File: config.mk
export PLATFORM = ihp-sg13g2
export DESIGN_NAME = ex_muldiv_unit
export DESIGN_NICKNAME = d
export VERILOG_FILES = /design/src/rtl/riscv_pkg.sv /design/src/rtl/md_div_step.sv /design/src/rtl/ex_muldiv_unit.sv
export SDC_FILE = /design/constraint.sdc
export NUM_CORES = 1
export LEC_CHECK = 0
export BUFFER_PORTS_ARGS = -buffer_cell sg13g2_buf_2
export CORE_MARGIN = 35
export CORE_UTILIZATION = 55
export CTS_BUF_LIST = sg13g2_buf_8 sg13g2_buf_16
export CTS_CLUSTER_SIZE = 8
export DETAILED_ROUTE_END_ITERATION = 7
export HOLD_SLACK_MARGIN = 0.1
export PLACE_DENSITY = 0.8
export SLEW_MARGIN = 20
export SYNTH_ARGS = -nofsm -noshare
export SYNTH_HDL_FRONTEND = slang
export SYNTH_HIERARCHICAL = 1
export SYNTH_SLANG_ARGS = --single-unit
File: constraint.sdc
create_clock -name clk -period 5.5 [get_ports clk]
set_input_delay 1.1 -clock clk [delete_from_list [all_inputs] [get_ports clk]]
set_output_delay 1.1 -clock clk [all_outputs]
set_load 0.01 [all_outputs]
File: src/rtl/riscv_pkg.sv
// Shared RV32M encodings and state type for the execute-stage multiply/divide unit.
package riscv_pkg;

  localparam logic [6:0] FUNCT7_MULDIV = 7'b0000001;

  typedef enum logic [2:0] {
    MD_MUL    = 3'd0,
    MD_MULH   = 3'd1,
    MD_MULHSU = 3'd2,
    MD_MULHU  = 3'd3,
    MD_DIV    = 3'd4,
    MD_DIVU   = 3'd5,
    MD_REM    = 3'd6,
    MD_REMU   = 3'd7
  } md_op_e;

  typedef enum logic [1:0] {
    IDLE = 2'd0,
    CALC = 2'd1,
    DONE = 2'd2
  } md_state_e;

endpackage

File: src/rtl/md_div_step.sv
// One restoring-division step: shifts the next dividend bit into the remainder and
// subtracts the divisor when it fits; combinational, no backpressure.
module md_div_step #(
  parameter int XLEN = 32
) (
  input  logic [XLEN-1:0] rem_i,
  input  logic [XLEN-1:0] quo_i,
  input  logic [XLEN-1:0] divisor_i,
  output logic [XLEN-1:0] rem_o,
  output logic [XLEN-1:0] quo_o
);

  logic [XLEN:0] trial;
  logic [XLEN:0] diff;
  logic          fits;

  // rem_i < divisor, so trial < 2*divisor and the top bit of diff is a pure borrow.
  assign trial = {rem_i, quo_i[XLEN-1]};
  assign diff  = trial - {1'b0, divisor_i};
  assign fits  = ~diff[XLEN];

  assign rem_o = fits ? diff[XLEN-1:0] : trial[XLEN-1:0];
  assign quo_o = {quo_i[XLEN-2:0], fits};

endmodule

File: src/rtl/ex_muldiv_unit.sv
// RV32M iterative multiply/divide: XLEN+1 cycles per op, 1 cycle for divide special cases
// (and for multiplies when FAST_MUL_EN is defined); stall_o holds upstream until result_valid_o.
module ex_muldiv_unit
  import riscv_pkg::*;
#(
  parameter int XLEN = 32
) (
  input  logic            clk,
  input  logic            rst,
  input  logic            md_valid_i,
  input  logic [2:0]      funct3_i,
  input  logic [XLEN-1:0] op_a_i,
  input  logic [XLEN-1:0] op_b_i,
  input  logic            flush_i,
  output logic            stall_o,
  output logic            result_valid_o,
  output logic [XLEN-1:0] result_o
);

  localparam int CW = $clog2(XLEN);

  md_state_e       state_q, state_d;
  md_op_e          op_q;
  logic            sa_q, sb_q;
  logic [XLEN-1:0] a_q, b_q, hi_q, lo_q, result_q;
  logic [CW-1:0]   cnt_q;

  md_op_e          op_i;
  logic            is_div_i, sa_i, sb_i, div_zero, div_ovf, special, fast, accept, last;
  logic [XLEN-1:0] abs_a, abs_b, special_res, fast_res, calc_res;
  logic [XLEN:0]   mul_sum;
  logic [XLEN-1:0] mul_hi_n, mul_lo_n, div_rem_n, div_quo_n, step_hi, step_lo;

  // Turns unsigned magnitudes {hi,lo} back into the architectural result for op.
  function automatic logic [XLEN-1:0] fixup(input md_op_e op, input logic sa, input logic sb,
                                             input logic [XLEN-1:0] hi, input logic [XLEN-1:0] lo);
    logic [2*XLEN-1:0] prod;
    prod = {hi, lo};
    if (sa ^ sb) prod = -prod;
    case (op)
      MD_MUL:           fixup = prod[XLEN-1:0];
      MD_DIV, MD_DIVU:  fixup = (sa ^ sb) ? -lo : lo;
      MD_REM, MD_REMU:  fixup = sa ? -hi : hi;
      default:          fixup = prod[2*XLEN-1:XLEN];
    endcase
  endfunction

  assign op_i     = md_op_e'(funct3_i);
  assign is_div_i = funct3_i[2];
  assign sa_i     = op_a_i[XLEN-1] & (op_i inside {MD_MUL, MD_MULH, MD_MULHSU, MD_DIV, MD_REM});
  assign sb_i     = op_b_i[XLEN-1] & (op_i inside {MD_MUL, MD_MULH, MD_DIV, MD_REM});
  assign abs_a    = sa_i ? -op_a_i : op_a_i;
  assign abs_b    = sb_i ? -op_b_i : op_b_i;

  assign div_zero = is_div_i && (op_b_i == '0);
  assign div_ovf  = (op_i inside {MD_DIV, MD_REM}) && (op_a_i == {1'b1, {(XLEN-1){1'b0}}})
                    && (op_b_i == '1);
  assign special  = div_zero || div_ovf;

  always_comb begin
    special_res = '0;
    if (div_zero) special_res = funct3_i[1] ? op_a_i : '1;
    else if (div_ovf) special_res = funct3_i[1] ? '0 : op_a_i;
  end

`ifdef FAST_MUL_EN
  logic [2*XLEN-1:0] fast_prod;
  assign fast_prod = {{XLEN{1'b0}}, abs_a} * {{XLEN{1'b0}}, abs_b};
  assign fast      = !is_div_i;
  assign fast_res  = fixup(op_i, sa_i, sb_i, fast_prod[2*XLEN-1:XLEN], fast_prod[XLEN-1:0]);
`else
  assign fast      = 1'b0;
  assign fast_res  = '0;
`endif

  assign accept = (state_q == IDLE) && md_valid_i && !flush_i;
  assign last   = (cnt_q == CW'(XLEN-1));

  // Multiply: lo_q holds the remaining multiplier bits and receives product low bits.
  assign mul_sum  = {1'b0, hi_q} + (lo_q[0] ? {1'b0, a_q} : '0);
  assign mul_hi_n = mul_sum[XLEN:1];
  assign mul_lo_n = {mul_sum[0], lo_q[XLEN-1:1]};

  md_div_step #(.XLEN(XLEN)) u_div_step (
    .rem_i     (hi_q),
    .quo_i     (lo_q),
    .divisor_i (b_q),
    .rem_o     (div_rem_n),
    .quo_o     (div_quo_n)
  );

  assign step_hi  = op_q[2] ? div_rem_n : mul_hi_n;
  assign step_lo  = op_q[2] ? div_quo_n : mul_lo_n;
  assign calc_res = fixup(op_q, sa_q, sb_q, step_hi, step_lo);

  always_ff @(posedge clk) begin
    if (!rst) state_q <= IDLE;
    else      state_q <= state_d;
  end

  always_comb begin
    state_d = state_q;
    case (state_q)
      IDLE:    if (accept) state_d = (special || fast) ? DONE : CALC;
      CALC:    if (last) state_d = DONE;
      default: state_d = IDLE;
    endcase
    if (flush_i) state_d = IDLE;
  end

  always_comb begin
    result_valid_o = (state_q == DONE);
    stall_o        = md_valid_i && !result_valid_o;
  end

  always_ff @(posedge clk) begin
    if (!rst) begin
      op_q <= MD_MUL; sa_q <= 1'b0; sb_q <= 1'b0; cnt_q <= '0;
      a_q <= '0; b_q <= '0; hi_q <= '0; lo_q <= '0; result_q <= '0;
    end else if (accept) begin
      op_q  <= op_i;
      sa_q  <= sa_i;
      sb_q  <= sb_i;
      cnt_q <= '0;
      a_q   <= abs_a;
      b_q   <= abs_b;
      hi_q  <= '0;
      lo_q  <= is_div_i ? abs_a : abs_b;
      if (special)   result_q <= special_res;
      else if (fast) result_q <= fast_res;
    end else if (state_q == CALC && !flush_i) begin
      hi_q  <= step_hi;
      lo_q  <= step_lo;
      cnt_q <= cnt_q + 1'b1;
      if (last) result_q <= calc_res;
    end
  end

  assign result_o = result_q;

endmodule

# Word-level counts from Yosys, hierarchy flattened
# Index checks and enable logic that the tools add are counted.
word_totals:
  register_bits: 172
  inputBits: 71
  output_inout_bits: 34
  wordCells: 89
op_classes:
  add_sub_neg: 8
  n_eq_ne: 16
  n_mux: 25
  bitwise: 5
  n_reduce_logical: 25
op_table:
  columns: ["operator", "n"]
  rows:
  - ["32-bit 2-to-1 mux", 19]
  - ["32-bit negator", 4]
  - ["32-bit case mux with 3 select lines", 1]
  - ["32-bit == test (second input constant)", 2]
  - ["64-bit 2-to-1 mux", 1]
  - ["64-bit negator", 1]
  - ["32-bit by 32-bit adder with 33-bit output", 1]
  - ["33-bit by 32-bit subtractor with 33-bit output", 1]
  - ["32-bit zero test", 1]
  - ["3-bit == test (second input constant)", 6]
  - ["2-bit OR reduction", 4]
  - ["1-bit logical AND", 7]
  - ["3-bit zero test", 2]
  - ["2-bit 2-to-1 mux", 3]
  - ["2-bit != test (second input constant)", 3]
  - ["2-bit nonzero test", 3]
  - ["5-bit by 1-bit adder with 5-bit output (second input constant)", 1]
  - ["5-bit == test (second input constant)", 1]
  - ["5-bit nonzero test", 1]
  - ["2-bit case mux with 2 select lines", 1]
  - ["4-bit nonzero test", 1]
  - ["3-bit by 1-bit == test with 1-bit output (second input constant)", 1]
  - ["3-bit by 2-bit == test with 1-bit output (second input constant)", 1]
  - ["3-bit AND reduction", 1]
  - ["9 further kinds", 12]

# Logic depth before layout (Yosys ltp)
# Gate-level depths: netlist of the first run.
depth:
  ltp_word: 9
  depth_mapped: 36
  depth_no_buf: 27

# Modules after synthesis
# Netlist of the first run, hierarchy kept.
modules_own_cells:
  columns: ["module", "n_inst", "cells_per_inst", "area_per_inst_um2", "seq_area_each_um2"]
  rows:
  - ["ex_muldiv_unit", 1, 2421, 29948.6, 8426.1]
  - ["md_div_step", 1, 881, 8748.5, 0.0]

# Least setup slack after synthesis of the first run
# Ideal clock, no wire load.
synth_path:
  path_type: "register -> register"
  start: "reg b_q[0]"
  end: "reg result_q[20] (netlist: result_o[20])"
  setup_ns: 0.117
  arrival_time_ns: 4.287
  required_ns: 5.383
  setup_slack_ns: 1.096
  stages_incl_launch_ff: 37
  n_path_buf: 9
  period_less_slack_ns: 4.404
  cell_sequence: "dfrbpq_1 > nor2b_2 > buf_8 > a221oi_1 > a22oi_1 > a221oi_1 > or4_1 > buf_4 > a21o_2 > a221oi_1 > or3_2 > a21oi_2 > nor2_2 > buf_2 > a21oi_1 > xnor2_1 > buf_1 > nor2_1 > a21oi_1 > nor4_2 > nand4_1 > buf_1 > or3_1 > buf_2 > nor3_2 > nand4_1 > buf_2 > or4_1 > buf_2 > nor4_2 > buf_2 > a21oi_1 > xnor2_1 > a221oi_1 > a21oi_1 > mux2_1 > and2_1"
synth_between:
  elab_chain_len: 9
  elab_cells_between_ends: 15
  cone_classes: "4 x add/sub; 10 x mux; 1 x bitwise"
synth_lines:
  columns: ["element", "line_no", "rtl"]
  rows:
  - ["from (decl)", "ex_muldiv_unit.sv:25", "logic [XLEN-1:0] a_q, b_q, hi_q, lo_q, result_q;"]
  - ["from (signal assigned)", "ex_muldiv_unit.sv:126", "b_q <= abs_b;"]
  - ["33-bit by 32-bit subtractor with 33-bit output *", "md_div_step.sv:19", "assign diff = trial - {1'b0, divisor_i};"]
  - ["1-bit NOT *", "md_div_step.sv:20", "assign fits = ~diff[XLEN];"]
  - ["via u_div_step.fits", "md_div_step.sv:15", "logic fits;"]
  - ["32-bit 2-to-1 mux *", "ex_muldiv_unit.sv:93", "assign step_lo = op_q[2] ? div_quo_n : mul_lo_n;"]
  - ["64-bit negator or 32-bit negator (tied branches)", "ex_muldiv_unit.sv:39, ex_muldiv_unit.sv:42", null]
  - ["64-bit 2-to-1 mux or 32-bit 2-to-1 mux (tied branches)", "ex_muldiv_unit.sv:39, ex_muldiv_unit.sv:42", null]
  - ["32-bit case mux with 3 select lines *", "ex_muldiv_unit.sv:40", "case (op)"]
  - ["32-bit 2-to-1 mux *", "ex_muldiv_unit.sv:135", "if (last) result_q <= calc_res;"]
  - ["32-bit 2-to-1 mux *", "ex_muldiv_unit.sv:131", "end else if (state_q == CALC && !flush_i) begin"]
  - ["32-bit 2-to-1 mux *", "ex_muldiv_unit.sv:120", "end else if (accept) begin"]
  - ["to (signal assigned)", "ex_muldiv_unit.sv:129", "if (special) result_q <= special_res;"]
  - ["to (signal assigned)", "ex_muldiv_unit.sv:130", "else if (fast) result_q <= fast_res;"]
  - ["to (signal assigned)", "ex_muldiv_unit.sv:135", null]
  - ["to (decl)", "ex_muldiv_unit.sv:25", null]
# The timed path passes the listed nets; every way through them passes the cells marked *. The select of a mux whose other input is x is not followed.
# A chain may end at the register's enable or synchronous reset.

# Worst setup path after layout of the first run
layout_path:
  start: "reg hi_q[6]"
  end: "reg result_q[31] (netlist: result_o[31])"
layout_between:
  elab_chain_len: 9
  elab_cells_between_ends: 16
  cone_classes: "5 x add/sub; 10 x mux; 1 x bitwise"
layout_lines:
  columns: ["element", "line_no", "rtl"]
  rows:
  - ["from (decl)", "ex_muldiv_unit.sv:25", null]
  - ["from (signal assigned)", "ex_muldiv_unit.sv:132", "hi_q <= step_hi;"]
  - ["33-bit by 32-bit subtractor with 33-bit output *", "md_div_step.sv:19", null]
  - ["32-bit 2-to-1 mux *", "md_div_step.sv:22", "assign rem_o = fits ? diff[XLEN-1:0] : trial[XLEN-1:0];"]
  - ["via div_rem_n[6]", "ex_muldiv_unit.sv:32", "logic [XLEN-1:0] mul_hi_n, mul_lo_n, div_rem_n, div_quo_n, step_hi, step_lo;"]
  - ["32-bit 2-to-1 mux *", "ex_muldiv_unit.sv:92", "assign step_hi = op_q[2] ? div_rem_n : mul_hi_n;"]
  - ["64-bit negator or 32-bit negator (tied branches)", "ex_muldiv_unit.sv:39, ex_muldiv_unit.sv:43", null]
  - ["64-bit 2-to-1 mux or 32-bit 2-to-1 mux (tied branches)", "ex_muldiv_unit.sv:39, ex_muldiv_unit.sv:43", null]
  - ["32-bit case mux with 3 select lines *", "ex_muldiv_unit.sv:40", null]
  - ["32-bit 2-to-1 mux *", "ex_muldiv_unit.sv:135", null]
  - ["32-bit 2-to-1 mux *", "ex_muldiv_unit.sv:131", null]
  - ["32-bit 2-to-1 mux *", "ex_muldiv_unit.sv:120", null]
# Marks and branches as above.

==> impl_metrics.yaml, run 1 <==
clocking:
  clk_pin_slew_ps: 30
  cts_resized: 0
  cts_buffers: 49
  insertion_delay_ps: 380
  cts_sinks: 172
  cts-root-buf: "buf_8"
  cts_tree: "built"
  htreeDepth: 5
  clockBufferDepth: 3
sta:
  drv_fanout: 1
  worst_slew_pin_slew_ps: 473.7
  setup_viol: 0
  final.min_clock_period_ps: 5244
  max_freq_mhz: 190.7
  slew_violations: 0
  fin_skew_ps: 8.865
  hold_viol: 0
  relSlewSlack_pct: 81.11
  finalCritPeriodShare_pct: 95.34
worst_setup_path:
  reg2reg_depth: 25
  r2r_end: "result_o[31]$_SDFFE_PN0P_"
  cp_max_fo: 8
  reg2reg_slack_ps: 260
  worstSetupPathType: "register to register"
  reg2reg_from: "hi_q[6]$_SDFFE_PP0P_"
  cp_data_required_time_ps: 5740
  cp-end-kind: "register"
  cp.arrival_ps: 5480
  start_kind: "register"
die:
  die_w_um: 335.3
  nWellTaps: 0
  chipHeight_um: 335.3
  io_pins: 105
  coreArea_um2: 69110
  die_area_um2: 112400
  start_util_pct: 56.00
  num_rows: 69
drt:
  num_vias: 25560
  wl_per_cell_um: 31.48
  wirelength_um: 111700
  ant_nets: 0
  drt-vias-per-instance: 7.205
  dr.pass1.iters: 7
  drc: 0
  initialDrtViolationCount: 2860
layout:
  fillerInstances: 3888
  fin_nets: 3608
  layout-drive-gt1-share_pct: 5.667
  antennaDiodeCount: 0
  fin_util_pct: 59.23
  syn_to_final_growth_pct: 5.772
synthesis:
  syn_area_um2: 38700
  avgSynthCellArea_um2: 11.72
  synth-seq-cells: 172
  synth_cells: 3302
  synth-seq-area-share_pct: 21.77
  synthDistinctLibCells: 42
  synth_top_flop_cell: "dfrbpq_1"
  ys_warn_count: 4
global_routing:
  antenna_found_initial: 0
  grt_first_pass_wirelength_um: 166400
  grt_start_max_net_pins: 17
  overflow: 0
  grt_pass1_vias: 23050
  grt_usage_pct: 12.51
place:
  gp_congestion: 0.5944
  post-dp-hpwl_um: 93200
  io_buffers: 104
flow_run:
  maxCapViolCount: 0
power_and_ir_drop:
  design_power_total_w: 0.003945
  power_density_nw_per_um2: 96.37
  peakVddDrop_v: 0.003327
  p_leak_nw: 1939
status:
  failed_checks: "fanout limit"
  status: "finished, violations left"
worst_hold_path:
  hold_end: "result_o[7]$_SDFFE_PN0P_"
  hold_depth: 2
  min_from: "result_o[7]$_SDFFE_PN0P_"
  worstHoldPathType: "register to register"
## cell usage after synthesis, types with 8 or more instances
cell type  number  area, µm²
a22oi_1        61      661.8
or2_1          36      326.6
a21oi_2         8      116.1
nor2_1        452       3280
dfrbpq_1      172       8426
nand2b_1       65      589.7
a221oi_1       69       1002
nor4_2         11      239.5
mux2_1         90       1633
nand3_1       128       1161
a21oi_1       307       2785
buf_4          23      333.8
o21ai_1       233       2114
nor2b_1        57      517.1
nor3_1        134       1216
buf_8          35      825.6
and3_1         21      266.7
buf_1         317       2301
and4_1         18      261.3
xor2_1         89       1292
buf_2          69      626.0
nor4_1         78      849.1
and2_1         75      680.4
nand4_1        88      958.0
inv_1          96      522.5
xnor2_1       123       1785
nand3b_1       13      165.1
nand2_1       335       2431
or4_1          26      377.4
a21o_1         31      393.7
nor3_2          9      147.0
or3_1          13      165.1
## cells by family after synthesis
kind of cell | synth area share, %
simple gates | 35.55
compound gates | 18.39
buf+inv | 12.00
xor+xnor | 7.952
flops | 21.77
mux | 4.318
other cells | 0.01875
## report_power, final
part	internal, W	switching [W]
Clock	0.000871	0.000447
Combinational	0.000291	0.000533
Sequential	0.00175	0.0000501
Total	0.00291	0.00103
## critical path: stages (launching register included)
cell	delay, ps
dfrbpq_1	280
inv_1	170
a21oi_1	130
nor3_1	210
a221oi_1	190
or4_1	310
a21o_2	180
a221oi_1	220
or3_2	180
a21oi_2	90
nor2_2	160
buf_1	250
buf_1	210
mux2_1	150
nand4_1	290
mux2_1	230
or4_1	230
or4_1	300
nor4_2	170
buf_2	150
and4_1	230
nand4_1	230
o21ai_1	170
xnor2_1	130
a221oi_1	90
a221oi_1	150
## registers in the layout, indices dropped and copies added (netlist names)
| name | flops |
|---|---|
| a_q | 32 |
| b_q | 32 |
| cnt_q | 5 |
| hi_q | 32 |
| lo_q | 32 |
| op_q | 3 |
| result_o | 32 |
| sa_q | 1 |
| sb_q | 1 |
| state_q | 2 |
## per-stage QoR
stage | hold WS, ps | cell area (µm²) | setup TNS (ps) | instances | setup slack [ps]
after floorplan | 275.7 | 39940 | 0 | 3473 | 1096
after global placement | 284.6 | 39220 | 0 | 3467 | 438.7
after detailed placement | 286.6 | 39220 | 0 | 3467 | 214.0
after CTS | 295.2 | 40790 | 0 | 3528 | 193.9
after global routing | 314.9 | 40930 | -1.022 | 3547 | -1.022
final | 291.9 | 40930 | 0 | 3547 | 256.5
## placed cells by master (no fill, tap or decap), types with 69 or more instances in the layout
cell type / Yosys / routed
a21oi_1: 307 / 307
a221oi_1: 69 / 69
and2_1: 75 / 75
buf_1: 317 / 351
buf_2: 69 / 106
dfrbpq_1: 172 / 172
inv_1: 96 / 108
mux2_1: 90 / 90
nand2_1: 335 / 335
nand3_1: 128 / 128
nand4_1: 88 / 88
nor2_1: 452 / 452
nor3_1: 134 / 134
nor4_1: 78 / 78
o21ai_1: 233 / 233
tiehi: 1 / 172
xnor2_1: 123 / 123
xor2_1: 89 / 89
## final cells by class
cell class / instances / area [µm²] / area share (%)
clock buffer: 49 / 1504 / 3.675
clock inverter: 12 / 65.32 / 0.1596
sequential: 172 / 8426 / 20.59
timing repair buffer: 457 / 3509 / 8.573
inverter: 101 / 558.8 / 1.365
multi-input combinational: 2584 / 25620 / 62.59
tie: 172 / 1248 / 3.050
## worst max path at each step
stage	from	to	slack, ps	cells past startpoint
6_report	hi_q[6]$_SDFFE_PP0P_	result_o[31]$_SDFFE_PN0P_	260	25
5_1_grt	hi_q[6]$_SDFFE_PP0P_	result_o[22]$_SDFFE_PN0P_	-1	29
4_1_cts	lo_q[31]$_SDFFE_PN0P_	result_o[31]$_SDFFE_PN0P_	190	25
3_5_place_dp	lo_q[31]$_SDFFE_PN0P_	result_o[31]$_SDFFE_PN0P_	210	25
3_3_place_gp	lo_q[31]$_SDFFE_PN0P_	result_o[31]$_SDFFE_PN0P_	440	25
2_1_floorplan	b_q[0]$_SDFFE_PN0P_	result_o[20]$_SDFFE_PN0P_	1100	36
## metal layers
metal	up-vias	track usage, %	wire [µm]
Metal1	11700	-	-
Metal2	11680	30.80	49430
Metal3	2108	18.09	45560
Metal4	67	2.351	15700
Metal5	-	0.2544	987
## timing repair
action,in CTS,in global routing
setup endpoints to repair,0,16
setup buffers,0,19
hold buffers,0,0
Power figures use the tool's default switching activity.
==> run 2: changes to the inputs <==
--- a/config.mk
+++ b/config.mk
@@ -6,6 +6,7 @@
 export NUM_CORES = 1
 export LEC_CHECK = 0
 export BUFFER_PORTS_ARGS = -buffer_cell sg13g2_buf_2
+export CAP_MARGIN = 20
 export CORE_MARGIN = 35
 export CORE_UTILIZATION = 55
 export CTS_BUF_LIST = sg13g2_buf_8 sg13g2_buf_16
@@ -13,6 +14,7 @@
 export DETAILED_ROUTE_END_ITERATION = 7
 export HOLD_SLACK_MARGIN = 0.1
 export PLACE_DENSITY = 0.8
+export REMOVE_ABC_BUFFERS = 1
 export SLEW_MARGIN = 20
 export SYNTH_ARGS = -nofsm -noshare
 export SYNTH_HDL_FRONTEND = slang
==> impl_metrics.yaml, run 2 (same netlist as run 1, synthesis figures left out) <==
place:
  pre_cts_ws_ps: 379.1
  dpl.cell_count: 3460
  post-dp-hpwl_um: 90790
  io_buffers: 104
  gp_congestion: 0.5646
clocking:
  cts_buffers: 49
  insertion_delay_ps: 390
  clk_pin_slew_ps: 30
  cts_tree: "built"
  htreeDepth: 5
  clockBufferDepth: 3
  cts_sinks: 172
  cts-root-buf: "buf_8"
  postCtsHoldBufs: 0
worst_setup_path:
  cp_data_required_time_ps: 5750
  critical-path-top-delay-family: "simple AND/OR/NAND/NOR gates"
  worstSetupPathType: "register to register"
  path_buf_inv: 4
  cp.arrival_ps: 5490
  crit_slowest_cell: "nor4_2"
  crit_chain: "buf_1 -> nor2b_1 -> a221oi_1 -> nand2b_1 -> a221oi_1 -> or4_1 -> a21o_2 -> a221oi_1 -> or3_2 -> a21oi_2 -> nor2_2 -> buf_1 -> buf_1 -> buf_1 -> a221oi_1 -> nand4_1 -> mux2_1 -> nor4_2 -> and4_1 -> nand4_1 -> o21ai_1 -> xnor2_1 -> a221oi_1 -> a221oi_1"
  reg2reg_slack_ps: 260
  cp_max_fo: 8
  cpMostUsedCell: "a221oi_1"
  slowest_delay_ps: 410
  cp-end-kind: "register"
  start_kind: "register"
sta:
  finalCritPeriodShare_pct: 95.30
  setup_tns_ps: 0
  final.min_clock_period_ps: 5241
  rsz0062_at_grt: "false"
  slew_violations: 0
  hold_viol: 0
  setup_viol: 0
  relSlewSlack_pct: 76.04
  max_freq_mhz: 190.8
  timing.final.ws_setup_ps: 258.6
  drv_fanout: 1
  fin_skew_ps: 16.28
  worst_slew_pin_slew_ps: 600.7
layout:
  mostFrequentLayoutCells: "nor2_1, nand2_1, buf_1, a21oi_1, o21ai_1"
  layout-drive-gt1-share_pct: 5.784
  fillerInstances: 3948
  multi_input_area_um2: 25620
  antennaDiodeCount: 0
  seq_area_um2: 8426
  final_cell_count_no_fill: 3527
  syn_to_final_growth_pct: 5.425
  final_common_cell: "nor2_1"
  fin_nets: 3588
flow_run:
  maxCapViolCount: 0
die:
  die_area_um2: 112400
  chipHeight_um: 335.3
  num_rows: 69
  io_pins: 105
  coreArea_um2: 69110
  nWellTaps: 0
  start_util_pct: 56.00
  die_w_um: 335.3
status:
  failed_checks: "fanout limit"
  status: "finished, violations left"
power_and_ir_drop:
  p_leak_nw: 1934
  power_density_nw_per_um2: 97.31
  peakVddDrop_v: 0.002753
global_routing:
  antenna_found_initial: 0
  grt_start_max_net_pins: 17
  grt_usage_pct: 12.38
  overflow: 0
  grt_pass1_vias: 22790
  grt_first_pass_wirelength_um: 164600
drt:
  wirelength_um: 111000
  dr_wl_metal4_um: 13640
  ant_nets: 0
  drt-vias-per-instance: 7.154
  num_vias: 25230
  drc: 0
  wl_per_cell_um: 31.47
  initialDrtViolationCount: 2725
  wl_metal3_um: 49510
  dr.pass1.iters: 5
  wl_metal2_um: 47490
  top_layer: "Metal5"
worst_hold_path:
  worstHoldPathType: "register to register"
run 2: area by class of cell:
| cell class | instances | area share, % |
|---|---|---|
| tie | 172 | 3.060 |
| sequential | 172 | 20.65 |
| clock buffer | 49 | 3.687 |
| timing repair buffer | 437 | 8.272 |
| multi-input combinational | 2584 | 62.80 |
| clock inverter | 12 | 0.1601 |
| inverter | 101 | 1.370 |
run 2: final timing paths:
kind | start | to | cells past startpoint
min | result_o[13]$_SDFFE_PN0P_ | result_o[13]$_SDFFE_PN0P_ | 2
max | hi_q[5]$_SDFFE_PP0P_ | result_o[31]$_SDFFE_PN0P_ | 24
max reg2reg | hi_q[5]$_SDFFE_PP0P_ | result_o[31]$_SDFFE_PN0P_ | 24
min reg2reg | result_o[13]$_SDFFE_PN0P_ | result_o[13]$_SDFFE_PN0P_ | 2
run 2: layer usage:
layer   vias to the layer above  GRT usage, %
Metal4                       68         1.628
Metal1                    11650             -
Metal5                        -             0
Metal3                     2026         19.70
Metal2                    11490         29.26
run 2: per-stage QoR:
stage	hold slack [ps]	util (%)	cell area [µm²]	power, W
floorplan	286.9	-	35850	0.002326
global placement	287.6	56.69	39170	0.002567
detailed placement	293.3	56.69	39170	0.002590
CTS	302.4	58.96	40740	0.003927
global route	326.1	59.04	40800	0.004079
finish	302.0	59.04	40800	0.003970
run 2: repair_timing:
action | CTS | global route
gates resized for setup | 0 | 1
endpoints found under the setup margin | 0 | 8
setup buffers | 0 | 6
run 2: power by group:
part           internal, W  switching [W]  total (W)
Clock             0.000872       0.000479    0.00135
Combinational     0.000287       0.000535   0.000822
Sequential         0.00175      0.0000457    0.00180
run 2: worst reg2reg max path, stage by stage, from the launching register on:
cell and delay [ps]:
dfrbpq_1 260, buf_1 180, nor2b_1 80, a221oi_1 210, nand2b_1 140, a221oi_1 330
or4_1 290, a21o_2 160, a221oi_1 110, or3_2 230, a21oi_2 170, nor2_2 80
buf_1 180, buf_1 190, buf_1 230, a221oi_1 200, nand4_1 240, mux2_1 320
nor4_2 410, and4_1 320, nand4_1 260, o21ai_1 180, xnor2_1 130, a221oi_1 90
a221oi_1 150
